$ cat config.mk
export PLATFORM = ihp-sg13g2
export DESIGN_NAME = c2c_mem_arbiter
export DESIGN_NICKNAME = d
export VERILOG_FILES = /design/src/rtl/pipeline.sv /design/src/rtl/c2c_pkg.sv /design/src/rtl/c2c_mem_arbiter_prio_sel.sv /design/src/rtl/c2c_mem_arbiter.sv
export SDC_FILE = /design/constraint.sdc
export NUM_CORES = 1
export LEC_CHECK = 0
export ABC_AREA = 1
export BUFFER_PORTS_ARGS = -buffer_cell sg13g2_buf_2
export CAP_MARGIN = 20
export CORE_ASPECT_RATIO = 1.1
export CORE_MARGIN = 25
export CORE_UTILIZATION = 45
export CTS_CLUSTER_DIAMETER = 30
export CTS_CLUSTER_SIZE = 8
export DETAILED_ROUTE_END_ITERATION = 12
export GPL_ROUTABILITY_DRIVEN = 0
export PLACE_DENSITY = 0.76
export SYNTH_ARGS = -nofsm -noshare
export SYNTH_HDL_FRONTEND = slang
export SYNTH_SLANG_ARGS = --single-unit
$ cat constraint.sdc
create_clock -name clk -period 3.2 [get_ports clk]
set_clock_uncertainty 0.1 [all_clocks]
set_input_delay 0.32 -clock clk [delete_from_list [all_inputs] [get_ports clk]]
set_output_delay 0.32 -clock clk [all_outputs]
set_load 0.02 [all_outputs]
$ cat src/rtl/pipeline.sv
// Core-wide pipeline constants shared by the bus-side blocks.
package pipeline;
  localparam int unsigned XLEN = 32;
endpackage

$ cat src/rtl/c2c_pkg.sv
// Shared types and requester indices for the c2c memory arbiter.
package c2c_pkg;
  typedef enum logic [1:0] {IDLE, BUSY_I, BUSY_DR, BUSY_DW} arb_state_t;

  typedef struct packed {
    logic                        we;
    logic [pipeline::XLEN/8-1:0] sel;
    logic [pipeline::XLEN-1:0]   addr;
    logic [pipeline::XLEN-1:0]   wdata;
  } c2c_req_t;

  localparam int unsigned NREQ   = 3;
  localparam int unsigned REQ_I  = 0;
  localparam int unsigned REQ_DR = 1;
  localparam int unsigned REQ_DW = 2;
endpackage

$ cat src/rtl/c2c_mem_arbiter_prio_sel.sv
// Masked fixed-priority picker (dw > dr > instr) producing a one-hot grant.
module c2c_prio_sel
  import c2c_pkg::*;
(
  input  logic [NREQ-1:0] req_i,
  input  logic [NREQ-1:0] mask_i,
  output logic [NREQ-1:0] gnt_o
);
  logic [NREQ-1:0] elig;

  always_comb begin
    elig  = req_i & ~mask_i;
    gnt_o = '0;
    if (elig[REQ_DW])      gnt_o[REQ_DW] = 1'b1;
    else if (elig[REQ_DR]) gnt_o[REQ_DR] = 1'b1;
    else if (elig[REQ_I])  gnt_o[REQ_I]  = 1'b1;
  end
endmodule

$ cat src/rtl/c2c_mem_arbiter.sv
// Arbitrates instr read, data read and data write onto one req/ack memory port.
// Define C2C_ARB_TIMEOUT_EN to add a BUSY watchdog and the sticky timeout_err output.
module c2c_mem_arbiter
  import c2c_pkg::*;
#(
  parameter int unsigned XLEN = pipeline::XLEN
`ifdef C2C_ARB_TIMEOUT_EN
  ,
  parameter int unsigned TIMEOUT_CYCLES = 255
`endif
) (
  input  logic              clk,
  input  logic              reset,
  input  logic              instr_re,
  input  logic [XLEN/8-1:0] instr_sel,
  input  logic [XLEN-1:0]   instr_addr,
  output logic              instr_ack,
  output logic [31:0]       instr_data,
  input  logic              dr_re,
  input  logic [XLEN/8-1:0] dr_sel,
  input  logic [XLEN-1:0]   dr_addr,
  output logic              dr_ack,
  output logic [XLEN-1:0]   dr_data,
  input  logic              dw_we,
  input  logic [XLEN/8-1:0] dw_sel,
  input  logic [XLEN-1:0]   dw_addr,
  input  logic [XLEN-1:0]   dw_data,
  output logic              dw_ack,
  output logic              mem_req,
  output logic              mem_we,
  output logic [XLEN/8-1:0] mem_sel,
  output logic [XLEN-1:0]   mem_addr,
  output logic [XLEN-1:0]   mem_wdata,
  input  logic              mem_ack,
  input  logic [XLEN-1:0]   mem_rdata
`ifdef C2C_ARB_TIMEOUT_EN
  ,
  output logic              timeout_err
`endif
);
  arb_state_t      state_q, state_d;
  c2c_req_t        req_q, req_d;
  logic            mem_req_q, mem_req_d;
  logic [NREQ-1:0] ack_q, ack_d;
  logic [NREQ-1:0] mask_q, mask_d;
  logic [XLEN-1:0] dr_data_q, dr_data_d;
  logic [31:0]     instr_data_q, instr_data_d;
  logic [NREQ-1:0] req_vec, gnt, busy_oh;
  logic [XLEN-1:0] rsp_data;
  logic            done, to_hit;

  assign req_vec[REQ_I]  = instr_re;
  assign req_vec[REQ_DR] = dr_re;
  assign req_vec[REQ_DW] = dw_we;

  c2c_prio_sel u_prio (
    .req_i  (req_vec),
    .mask_i (mask_q),
    .gnt_o  (gnt)
  );

`ifdef C2C_ARB_TIMEOUT_EN
  localparam int unsigned TO_W = ($clog2(TIMEOUT_CYCLES + 1) > 8) ? $clog2(TIMEOUT_CYCLES + 1) : 8;
  logic [TO_W-1:0] cnt_q, cnt_d;
  logic            timeout_err_q, timeout_err_d;

  always_comb begin
    to_hit        = (state_q != IDLE) && !mem_ack && (cnt_q == TO_W'(TIMEOUT_CYCLES - 1));
    cnt_d         = (state_q == IDLE || done) ? '0 : cnt_q + 1'b1;
    timeout_err_d = timeout_err_q | to_hit;
  end

  always_ff @(posedge clk or posedge reset) begin
    if (reset) begin
      cnt_q         <= '0;
      timeout_err_q <= 1'b0;
    end else begin
      cnt_q         <= cnt_d;
      timeout_err_q <= timeout_err_d;
    end
  end

  assign timeout_err = timeout_err_q;
`else
  assign to_hit = 1'b0;
`endif

  always_comb begin
    state_d      = state_q;
    req_d        = req_q;
    mem_req_d    = mem_req_q;
    ack_d        = '0;
    dr_data_d    = dr_data_q;
    instr_data_d = instr_data_q;
    busy_oh      = '0;
    case (state_q)
      BUSY_I:  busy_oh[REQ_I]  = 1'b1;
      BUSY_DR: busy_oh[REQ_DR] = 1'b1;
      BUSY_DW: busy_oh[REQ_DW] = 1'b1;
      default: ;
    endcase
    done     = (state_q != IDLE) && (mem_ack || to_hit);
    rsp_data = to_hit ? '1 : mem_rdata;

    if (state_q == IDLE) begin
      if (gnt[REQ_DW]) begin
        req_d   = '{we: 1'b1, sel: dw_sel, addr: dw_addr, wdata: dw_data};
        state_d = BUSY_DW;
      end else if (gnt[REQ_DR]) begin
        req_d   = '{we: 1'b0, sel: dr_sel, addr: dr_addr, wdata: '0};
        state_d = BUSY_DR;
      end else if (gnt[REQ_I]) begin
        req_d   = '{we: 1'b0, sel: instr_sel, addr: instr_addr, wdata: '0};
        state_d = BUSY_I;
      end
      mem_req_d = |gnt;
    end else if (done) begin
      mem_req_d = 1'b0;
      state_d   = IDLE;
      ack_d     = busy_oh;
      if (busy_oh[REQ_DR]) dr_data_d    = rsp_data;
      if (busy_oh[REQ_I])  instr_data_d = rsp_data[31:0];
    end
    // The requester still sees its request asserted during the ack cycle.
    mask_d = ack_d;
  end

  always_ff @(posedge clk or posedge reset) begin
    if (reset) begin
      state_q      <= IDLE;
      req_q        <= '0;
      mem_req_q    <= 1'b0;
      ack_q        <= '0;
      mask_q       <= '0;
      dr_data_q    <= '0;
      instr_data_q <= '0;
    end else begin
      state_q      <= state_d;
      req_q        <= req_d;
      mem_req_q    <= mem_req_d;
      ack_q        <= ack_d;
      mask_q       <= mask_d;
      dr_data_q    <= dr_data_d;
      instr_data_q <= instr_data_d;
    end
  end

  assign mem_req    = mem_req_q;
  assign mem_we     = req_q.we;
  assign mem_sel    = req_q.sel;
  assign mem_addr   = req_q.addr;
  assign mem_wdata  = req_q.wdata;
  assign instr_ack  = ack_q[REQ_I];
  assign dr_ack     = ack_q[REQ_DR];
  assign dw_ack     = ack_q[REQ_DW];
  assign dr_data    = dr_data_q;
  assign instr_data = instr_data_q;
endmodule

==> results of run 1 <==
[power by group]
group | total [mW] | internal, mW | switching [mW]
sequential | 3.77 | 3.49 | 0.283
clock | 2.11 | 1.49 | 0.621
combinational | 2.40 | 0.896 | 1.50
total | 8.28 | 5.87 | 2.41
[metrics by stage]
| stage | area [µm²] | util [%] | setup slack, ps | hold WS [ps] |
|---|---|---|---|---|
| final | 16600 | 62.3 | 1440 | 25.0 |
| after global routing | 16600 | 62.3 | 1310 | 1.01 |
| after CTS | 16600 | 62.2 | 1420 | 0.884 |
| after detailed placement | 14900 | 56.1 | 1280 | 185 |
| after global placement | 14900 | 56.1 | 1350 | 180 |
| after floorplan | 12200 | - | 200 | 219 |
[repair_timing]
action,CTS,global route
setup buffers,0,0
hold endpoints to repair,3,2
hold buffers,3,2
[cell usage after synthesis]
library cell,count
a21oi_1,65
buf_1,7
buf_16,3
buf_2,19
buf_4,9
buf_8,12
dfrbpq_1,139
inv_1,54
inv_16,1
inv_2,2
nand2_1,203
nand2_2,25
nand2b_1,17
nand2b_2,6
nand3_1,97
nand3b_1,8
nor2_1,67
nor2_2,3
nor2b_1,15
nor3_1,1
nor3_2,2
o21ai_1,3
[path summary, 6_finish.rpt]
path	from	end	depth (start not counted)
max	mem_ack	dr_data[23]	10
min	dw_data[6]	mem_wdata[6]	3
max reg2reg	mask_q[1]	mem_wdata[9]	11
min reg2reg	mem_wdata[13]	mem_wdata[13]	2
max in group asynchronous	reset	instr_data[2]	5
min in group asynchronous	reset	instr_data[13]	3
[layout by cell type, fill, tap and decap left out]
cell,n
nand2b_1,17
nand3_1,97
buf_16,16
inv_16,1
nor2_1,67
nor2b_1,15
buf_1,89
buf_2,315
nand2_1,203
nor2_2,3
nand3b_1,8
a21oi_1,65
dlygate4sd3_1,5
nor3_1,1
nor3_2,2
nand2b_2,6
buf_8,33
nand2_2,25
o21ai_1,3
dfrbpq_1,139
inv_2,2
inv_1,65
[final cells by class]
cell class	instances	share of cell area, %
Multi-Input combinational cell	512	25.8
Inverter	57	2.07
Sequential cell	139	41.1
Timing Repair Buffer	409	21.6
Clock inverter	11	0.361
Clock buffer	49	9.07
[layer usage]
metal / global-route usage [%] / vias to the layer above / part of all wire, %
Metal2: 20.4 / 2775 / 48
Metal4: 0 / 2 / 0.73
Metal3: 16.9 / 63 / 51
Metal5: 0 / - / 0.021
Metal1: - / 3336 / -
[worst register-to-register path: cells and delay by family (launching register included)]
kind          cells  stage delay (ps)
buf+inv           5              740
simple gates      6              590
flops             1              190
[cell families (layout without fill, tap and decap cells)]
logic type	Yosys count	count (layout)	synth area share (%)
and+or+nand+nor	444	444	30.0
AOI/OAI and AO/OA	68	68	5.05
buffers and inverters	107	526	9.14
DFF	139	139	55.8
[sequential cells by signal, summed over array words and instances (netlist names)]
signal / count
mem_req: 1
mem_we: 1
instr_data: 32
mask_q: 3
state_q: 2
mem_wdata: 32
dr_data: 32
mem_sel: 4
mem_addr: 32
==> impl_metrics.toml, run 1 <==
[timing]
rsz0062_at_grt = "no"
slew_violations = 0
finalCriticalPeriod_ps = 1760
slew_headroom_pct = 84.5
worstMarginPinSlew_ps = 389
hold_violations = 0
fin_crit_sh_pct = 54.9
finalSetupViolCount = 0
drv_fanout = 1
fmaxAchievable_ghz = 0.569
tns_ps = 0

[layout]
final_cells = 1177
fin_nets = 1346
area_growth_pct = 35.9
drive_above_1_share_pct = 34.2
n_antenna_cell = 0
multi_input_area_um2 = 4280
final-seq-area_um2 = 6810
fill_cells = 1398

[yosys]
yosys_register_bits = 139
yosysTopAreaCell = "dfrbpq_1"
yosys-top-cells-area = "dfrbpq_1 56%, nand2_1 12%, nand3_1 7.2%, a21oi_1 4.8%, nor2_1 4.0%"
syn_area_um2 = 12200
yosysSeqAreaShare_pct = 55.8
avgSynthCellArea_um2 = 16.1
yosysWarningCount = 1
synth_cell_type_count = 22
synthesis.nets = 936
yosysTopAreaCellShare_pct = 55.8
syn_inst = 758

[setup_path]
crit_family = "buffers and inverters"
required_ps = 3340
crit_type = "primary input to flip-flop"
path_buf_inv = 7
max_stage_delay_ps = 360
critPathLaunchType = "primary input"
cp-end-kind = "flip-flop"
r2r_slack_ps = 1460
cp_common_cell = "buf_1"
path_max_fanout = 8
slowest_stage = "dlygate4sd3_1"
crit_path_cell_trace = "dlygate4sd3_1 > buf_2 > inv_1 > nor3_2 > buf_1 > buf_1 > buf_1 > buf_1 > nor2_1 > a21oi_1"
cp.arrival_ps = 1900

[place]
port-buffer-count = 314
hpwl_um = 27200
post-place-cells = 1112

[outcome]
violations = "fanout limit"
status = "finished with violations"

[floorplan]
ios = 315
start_util_pct = 45.9
num_tap_cells = 0
die_h_um = 223
core_um2 = 26600
die_x_um = 207
rows = 45
die-area_um2 = 46100

[power]
cellPowerDensity_nw_per_um2 = 499
total_power_mw = 8.28
ir_drop_mv = 17.1
p_leak_nw = 751

[global_routing]
grt_pass1_vias = 6574
antenna_found_initial = 0
grt_util_all_layers_pct = 9.24
grt_pass1_wl_um = 47200
grt_max_degree = 17
gr-total-overflow = 0

[route]
vias = 6176
metal4RoutedLength_um = 239
wire_per_inst_um = 27.9
viasPerCell = 5.25
dr.pass1.iters = 4
ant_nets = 0
drc_errors = 0
routed_wl_um = 32900
drt-metal2-wl_um = 15700
drtIter0Drc = 249
wl_metal3_um = 16900

[worst_hold_path]
hp-class = "primary input to flip-flop"

[cts]
htreeDepth = 5
clk_pin_slew_ps = 30
cts.sinks = 139
root_buffer = "buf_8"
clockBufferDepth = 3
cts_tree = "done"
clk_latency_ps = 360
cts_buffers = 49
post_cts_resized = 0

[job]
drv_cap = 0
Power figures use the tool's default switching activity.
==> inputs of run 2 (changes only) <==
--- a/config.mk
+++ b/config.mk
@@ -5,7 +5,7 @@
 export SDC_FILE = /design/constraint.sdc
 export NUM_CORES = 1
 export LEC_CHECK = 0
-export ABC_AREA = 1
+export ABC_AREA = 0
 export BUFFER_PORTS_ARGS = -buffer_cell sg13g2_buf_2
 export CAP_MARGIN = 20
 export CORE_ASPECT_RATIO = 1.1
@@ -15,7 +15,7 @@
 export CTS_CLUSTER_SIZE = 8
 export DETAILED_ROUTE_END_ITERATION = 12
 export GPL_ROUTABILITY_DRIVEN = 0
-export PLACE_DENSITY = 0.76
+export PLACE_DENSITY = 0.77
 export SYNTH_ARGS = -nofsm -noshare
 export SYNTH_HDL_FRONTEND = slang
 export SYNTH_SLANG_ARGS = --single-unit
==> constraint.sdc (replaced) <==
create_clock -name clk -period 1.8 [get_ports clk]
set_clock_uncertainty 0.1 [all_clocks]
set_input_delay 0.18 -clock clk [delete_from_list [all_inputs] [get_ports clk]]
set_output_delay 0.18 -clock clk [all_outputs]
set_load 0.02 [all_outputs]
==> run 2 against run 1 <==
The run still ends with fanout limit unresolved. Power rose by 83%. Register-to-register slack got worse by 1300 ps. Area after synthesis fell by 6.5%. Global-route usage rose by 1.2 points. First-iteration DRC count rose by 31%. Via count fell by 6.7%. Largest power group unchanged.
==> impl_metrics.toml, run 2 <==
[cts]
root_buffer = "buf_8"
clk_latency_ps = 360
htreeDepth = 5
clockBufferDepth = 3
clk_pin_slew_ps = 30
cts_buffers = 49
cts.sinks = 139
cts_tree = "done"

[route]
dr.pass1.iters = 4
viasPerCell = 5.66
ant_nets = 0
metal4RoutedLength_um = 1050
drc_errors = 0
wl_metal3_um = 16200
vias = 5764
top_layer_used = "Metal4"
drtIter0Drc = 327
drt-metal2-wl_um = 18400
wire_per_inst_um = 35.0
routed_wl_um = 35600

[floorplan]
rows = 43
die-area_um2 = 43800
die_x_um = 202
start_util_pct = 46.4
num_tap_cells = 0
die_h_um = 217
ios = 315
core_um2 = 24600

[outcome]
status = "finished with violations"
violations = "fanout limit"

[power]
cell_internal_pwr_mw = 11.1
netSwitchingPower_mw = 4.09
p_clk_share_pct = 25.0
seqPwrFrac_pct = 44.3
total_power_mw = 15.2
ir_drop_mv = 6.97
pwr-share-comb_pct = 30.7
p_leak_nw = 632
switching_share_pct = 27.0
cellPowerDensity_nw_per_um2 = 864

[global_routing]
grt_pass1_vias = 6185
grt_pass1_wl_um = 50900
grt_max_degree = 17
gr-total-overflow = 0
grt_util_all_layers_pct = 10.4
antenna_found_initial = 0

[yosys]
synth_cell_type_count = 27
syn_inst = 499
avgSynthCellArea_um2 = 22.9
syn_area_um2 = 11400
yosysWarningCount = 1
yosys_register_bits = 139
yosysTopAreaCellShare_pct = 59.7
synthesis.nets = 677
yosysTopAreaCell = "dfrbpq_1"
synth_ff_type = "dfrbpq_1"
yosys-top-cells-area = "dfrbpq_1 60%, mux2_1 20%, o21ai_1 3.3%, nand3_1 2.5%, inv_1 2.1%"
yosysSeqAreaShare_pct = 59.7
yosysMostFrequentCell = "dfrbpq_1"
synth_common_cells = "139 x dfrbpq_1, 128 x mux2_1, 43 x inv_1"

[setup_path]
cp-end-kind = "flip-flop"
required_ps = 1940
path_max_fanout = 8
cp.arrival_ps = 1810
critPathLaunchType = "flip-flop"
worstReg2RegStart = "state_q[1]"
cp-startpoint = "state_q[1]"
crit_type = "flip-flop to flip-flop"

[place]
hpwl_um = 25600
post-place-cells = 858
port-buffer-count = 314

[layout]
fin_nets = 1187
fill_cells = 970
drive_above_1_share_pct = 38.0
final-seq-area_um2 = 6810
mostFrequentLayoutCells = "324 x buf_2, 139 x dfrbpq_1, 128 x mux2_1"
final_common_cell = "buf_2"
final_cells = 1018
area_growth_pct = 54.0
n_antenna_cell = 0
multi_input_area_um2 = 3830

[timing]
fmaxAchievable_ghz = 0.599
finalSetupViolCount = 0
worstMarginPinSlew_ps = 553
finalCriticalPeriod_ps = 1670
drv_fanout = 1
fin_crit_sh_pct = 92.8
slew_violations = 0
tns_ps = 0
hold_violations = 0
slew_headroom_pct = 77.9
rsz0062_at_grt = "no"

[worst_hold_path]
hp-class = "primary input to flip-flop"
hp-start = "dw_addr[22]"

[job]
drv_cap = 0
## run 2: changes by cell type after synthesis, sizes merged, moves of 39 or more
cell | before | now
nand2 | 228 | 2
mux2 | 0 | 128
nor2 | 70 | 4
nand3 | 97 | 32
a21oi | 65 | 8
o21ai | 3 | 42
## run 2: final timing paths
| path | depth (start not counted) | slack [ps] | endpoint |
|---|---|---|---|
| max | 6 | 130 | mem_addr[24] |
| min | 4 | 20 | mem_addr[22] |
| max reg2reg | 6 | 130 | mem_addr[24] |
| min reg2reg | 2 | 200 | mem_wdata[28] |
| max in group asynchronous | 5 | 1050 | mem_addr[4] |
| min in group asynchronous | 3 | 120 | instr_data[1] |
## run 2: area by class of cell
class | instances | area share, %
Sequential cell | 139 | 38.8
Timing Repair Buffer | 495 | 29.2
Multi-Input combinational cell | 281 | 21.8
Clock buffer | 49 | 8.56
Inverter | 43 | 1.34
Clock inverter | 11 | 0.341
## run 2: cell families (layout without fill, tap and decap cells)
family	count (synthesis)	after routing	synth area share (%)
multiplexers	128	128	20.4
AO/OA/AOI/OAI	80	80	7.17
buffers and inverters	79	598	6.71
AND/OR/NAND/NOR	73	73	6.08
flip-flops	139	139	59.7
## run 2: through the flow
stage / area [µm²] / worst slack (ps) / utilization, % / hold WS [ps]
after floorplan: 11400 / 99.7 / - / 176
after global placement: 14400 / 357 / 58.5 / 185
after detailed placement: 14400 / 308 / 58.5 / 189
after CTS: 17500 / 89.7 / 71.3 / 0.252
after global routing: 17600 / 56.6 / 71.5 / 1.21
final: 17600 / 130 / 71.5 / 17.7
## run 2: what timing repair did
action | in CTS | in global routing
hold endpoints to repair | 125 | 3
setup buffers | 0 | 0
hold buffers | 97 | 3
gates resized for setup | 0 | 1
endpoints found under the setup margin | 0 | 4
## run 2: power groups by stage
stage	Clock [mW]	Combinational, mW	Sequential (mW)
after detailed placement	0	4.34	6.71
final	3.79	4.66	6.72
after global routing	3.97	4.98	6.82
after CTS	3.81	4.60	6.69
after floorplan	0	1.95	7.42
after global placement	0	4.27	6.69
## run 2: metal layers
| metal | vias to the layer above | GRT usage, % |
|---|---|---|
| Metal1 | 2894 | - |
| Metal5 | - | 0 |
| Metal4 | 0 | 0.218 |
| Metal3 | 173 | 16.9 |
| Metal2 | 2697 | 25.4 |
## run 2: worst max-delay path: stages, from the launching register on
cell           delay [ps]
dfrbpq_1              210
nor2_1                210
buf_2                 190
nand2_2               120
buf_1                 190
a22oi_1               130
dlygate4sd3_1         400
==> inputs of run 3 (changes only) <==
--- a/config.mk
+++ b/config.mk
@@ -9,7 +9,7 @@
 export BUFFER_PORTS_ARGS = -buffer_cell sg13g2_buf_2
 export CAP_MARGIN = 20
 export CORE_ASPECT_RATIO = 1.1
-export CORE_MARGIN = 25
+export CORE_MARGIN = 20
 export CORE_UTILIZATION = 45
 export CTS_CLUSTER_DIAMETER = 30
 export CTS_CLUSTER_SIZE = 8
==> run 3 against run 2 <==
The flow still finishes with violations (fanout limit). Worst setup slack better by 22 ps. Register-to-register slack better by 20 ps. Power is 0.40% lower. Sequential power hardly changed. Fmax is 1.3% higher.
==> impl_metrics.toml, run 3 (same netlist as run 2, synthesis figures left out) <==
[setup_path]
cp_common_cell = "a22oi_1"
max_stage_delay_ps = 390
cp.arrival_ps = 1790
path_max_fanout = 7
r2r_slack_ps = 150
critPathLaunchType = "flip-flop"
path_buf_inv = 3
crit_path_cell_trace = "nor2b_2 > buf_2 > nor2_2 > buf_1 > a22oi_1 > a22oi_1 > dlygate4sd3_1"
crit_type = "flip-flop to flip-flop"
cp-end-kind = "flip-flop"
slowest_stage = "dlygate4sd3_1"
crit_family = "buffers and inverters"
required_ps = 1940

[global_routing]
grt_pass1_vias = 6041
antenna_found_initial = 0
grt_pass1_wl_um = 47400
grt_util_all_layers_pct = 10.8
gr-total-overflow = 0
grt_max_degree = 17

[power]
cell_internal_pwr_mw = 11.1
ir_drop_mv = 9.46
pwr-share-comb_pct = 30.5
switching_share_pct = 26.8
p_clk_share_pct = 24.9
p_leak_nw = 635
netSwitchingPower_mw = 4.05
cellPowerDensity_nw_per_um2 = 870
seqPwrFrac_pct = 44.6

[timing]
finalSetupViolCount = 0
fmaxAchievable_ghz = 0.607
slew_violations = 0
drv_fanout = 1
slew_headroom_pct = 82.2
fin_crit_sh_pct = 91.6
worstMarginPinSlew_ps = 446
hold_violations = 0
tns_ps = 0
finalCriticalPeriod_ps = 1650
rsz0062_at_grt = "no"

[worst_hold_path]
hp-class = "primary input to flip-flop"

[floorplan]
die-area_um2 = 39700
die_x_um = 192
start_util_pct = 46.4
ios = 315
core_um2 = 24600
rows = 43
die_h_um = 207
num_tap_cells = 0

[outcome]
status = "finished with violations"
violations = "fanout limit"

[cts]
htreeDepth = 5
cts_buffers = 49
clockBufferDepth = 3
root_buffer = "buf_8"
cts.sinks = 139
cts_setup_buffers = 0
clk_pin_slew_ps = 30
cts_tree = "done"
clk_latency_ps = 360

[route]
routed_wl_um = 33400
vias = 5735
viasPerCell = 5.71
dr.pass1.iters = 4
drtIter0Drc = 276
drc_errors = 0
ant_nets = 0
wire_per_inst_um = 33.2

[layout]
area_growth_pct = 52.3
drive_above_1_share_pct = 37.7
fill_cells = 999
mostFrequentLayoutCells = "320 x buf_2, 139 x dfrbpq_1, 128 x mux2_1"
final_common_cell = "buf_2"
n_antenna_cell = 0
final_cells = 1005
fin_nets = 1174

[job]
drv_cap = 0

[place]
post-place-cells = 853
port-buffer-count = 314
hpwl_um = 23700
==> run 3: final cells by class <==
type / instances / area (µm²) / share of cell area, %
clock inverters: 11 / 59.9 / 0.345
clock buffers: 49 / 1500 / 8.66
repair buffers: 482 / 4930 / 28.4
inverters: 43 / 236 / 1.36
flip-flops and latches: 139 / 6810 / 39.2
multi-input cells: 281 / 3830 / 22.1
==> run 3: path summary, 6_finish.rpt <==
check	startpoint	to	depth (start not counted)
setup reg to reg	mask_q[1]	mem_sel[1]	7
hold reg to reg	mem_wdata[19]	mem_wdata[19]	2
max in group asynchronous	reset	mem_addr[7]	4
min in group asynchronous	reset	dr_data[4]	3
hold / removal	dw_addr[6]	mem_addr[6]	3
setup / recovery	mask_q[1]	mem_sel[1]	7
==> run 3: what timing repair did <==
| item | in CTS | in global routing |
|---|---|---|
| hold buffers | 91 | 1 |
| resized for setup | 0 | 2 |
| setup endpoints to repair | 0 | 1 |
| hold endpoints to repair | 118 | 1 |
==> run 3: through the flow <==
step	power (mW)	setup WS [ps]	util (%)	instance area [µm²]	hold WS, ps
floorplan	9.37	99.7	-	11400	176
global placement	10.9	395	58.2	14300	186
detailed placement	11.0	364	58.2	14300	188
CTS	15.0	110	70.6	17400	0.366
global route	15.7	27.5	70.7	17400	0.794
finish	15.1	152	70.7	17400	11.6
==> run 3: power groups by stage <==
stage | registers, mW | logic [mW] | clock network (mW)
finish | 6.75 | 4.61 | 3.76
global route | 6.85 | 4.90 | 3.93
CTS | 6.71 | 4.52 | 3.77
detailed placement | 6.72 | 4.27 | 0
global placement | 6.71 | 4.21 | 0
floorplan | 7.42 | 1.95 | 0
==> run 3: routing by layer <==
metal / GRT usage [%] / vias up / wire length [µm]
Metal1: - / 2865 / -
Metal2: 27.3 / 2703 / 17300
Metal3: 16.9 / 167 / 15200
Metal4: 0.159 / 0 / 888
Metal5: 0 / - / 0
==> run 3: worst register-to-register path, delay by kind of cell, from the launching register on <==
kind | cells | stage delay [ps]
compound gates | 2 | 230
flops | 1 | 220
buf+inv | 3 | 710
simple gates | 2 | 270
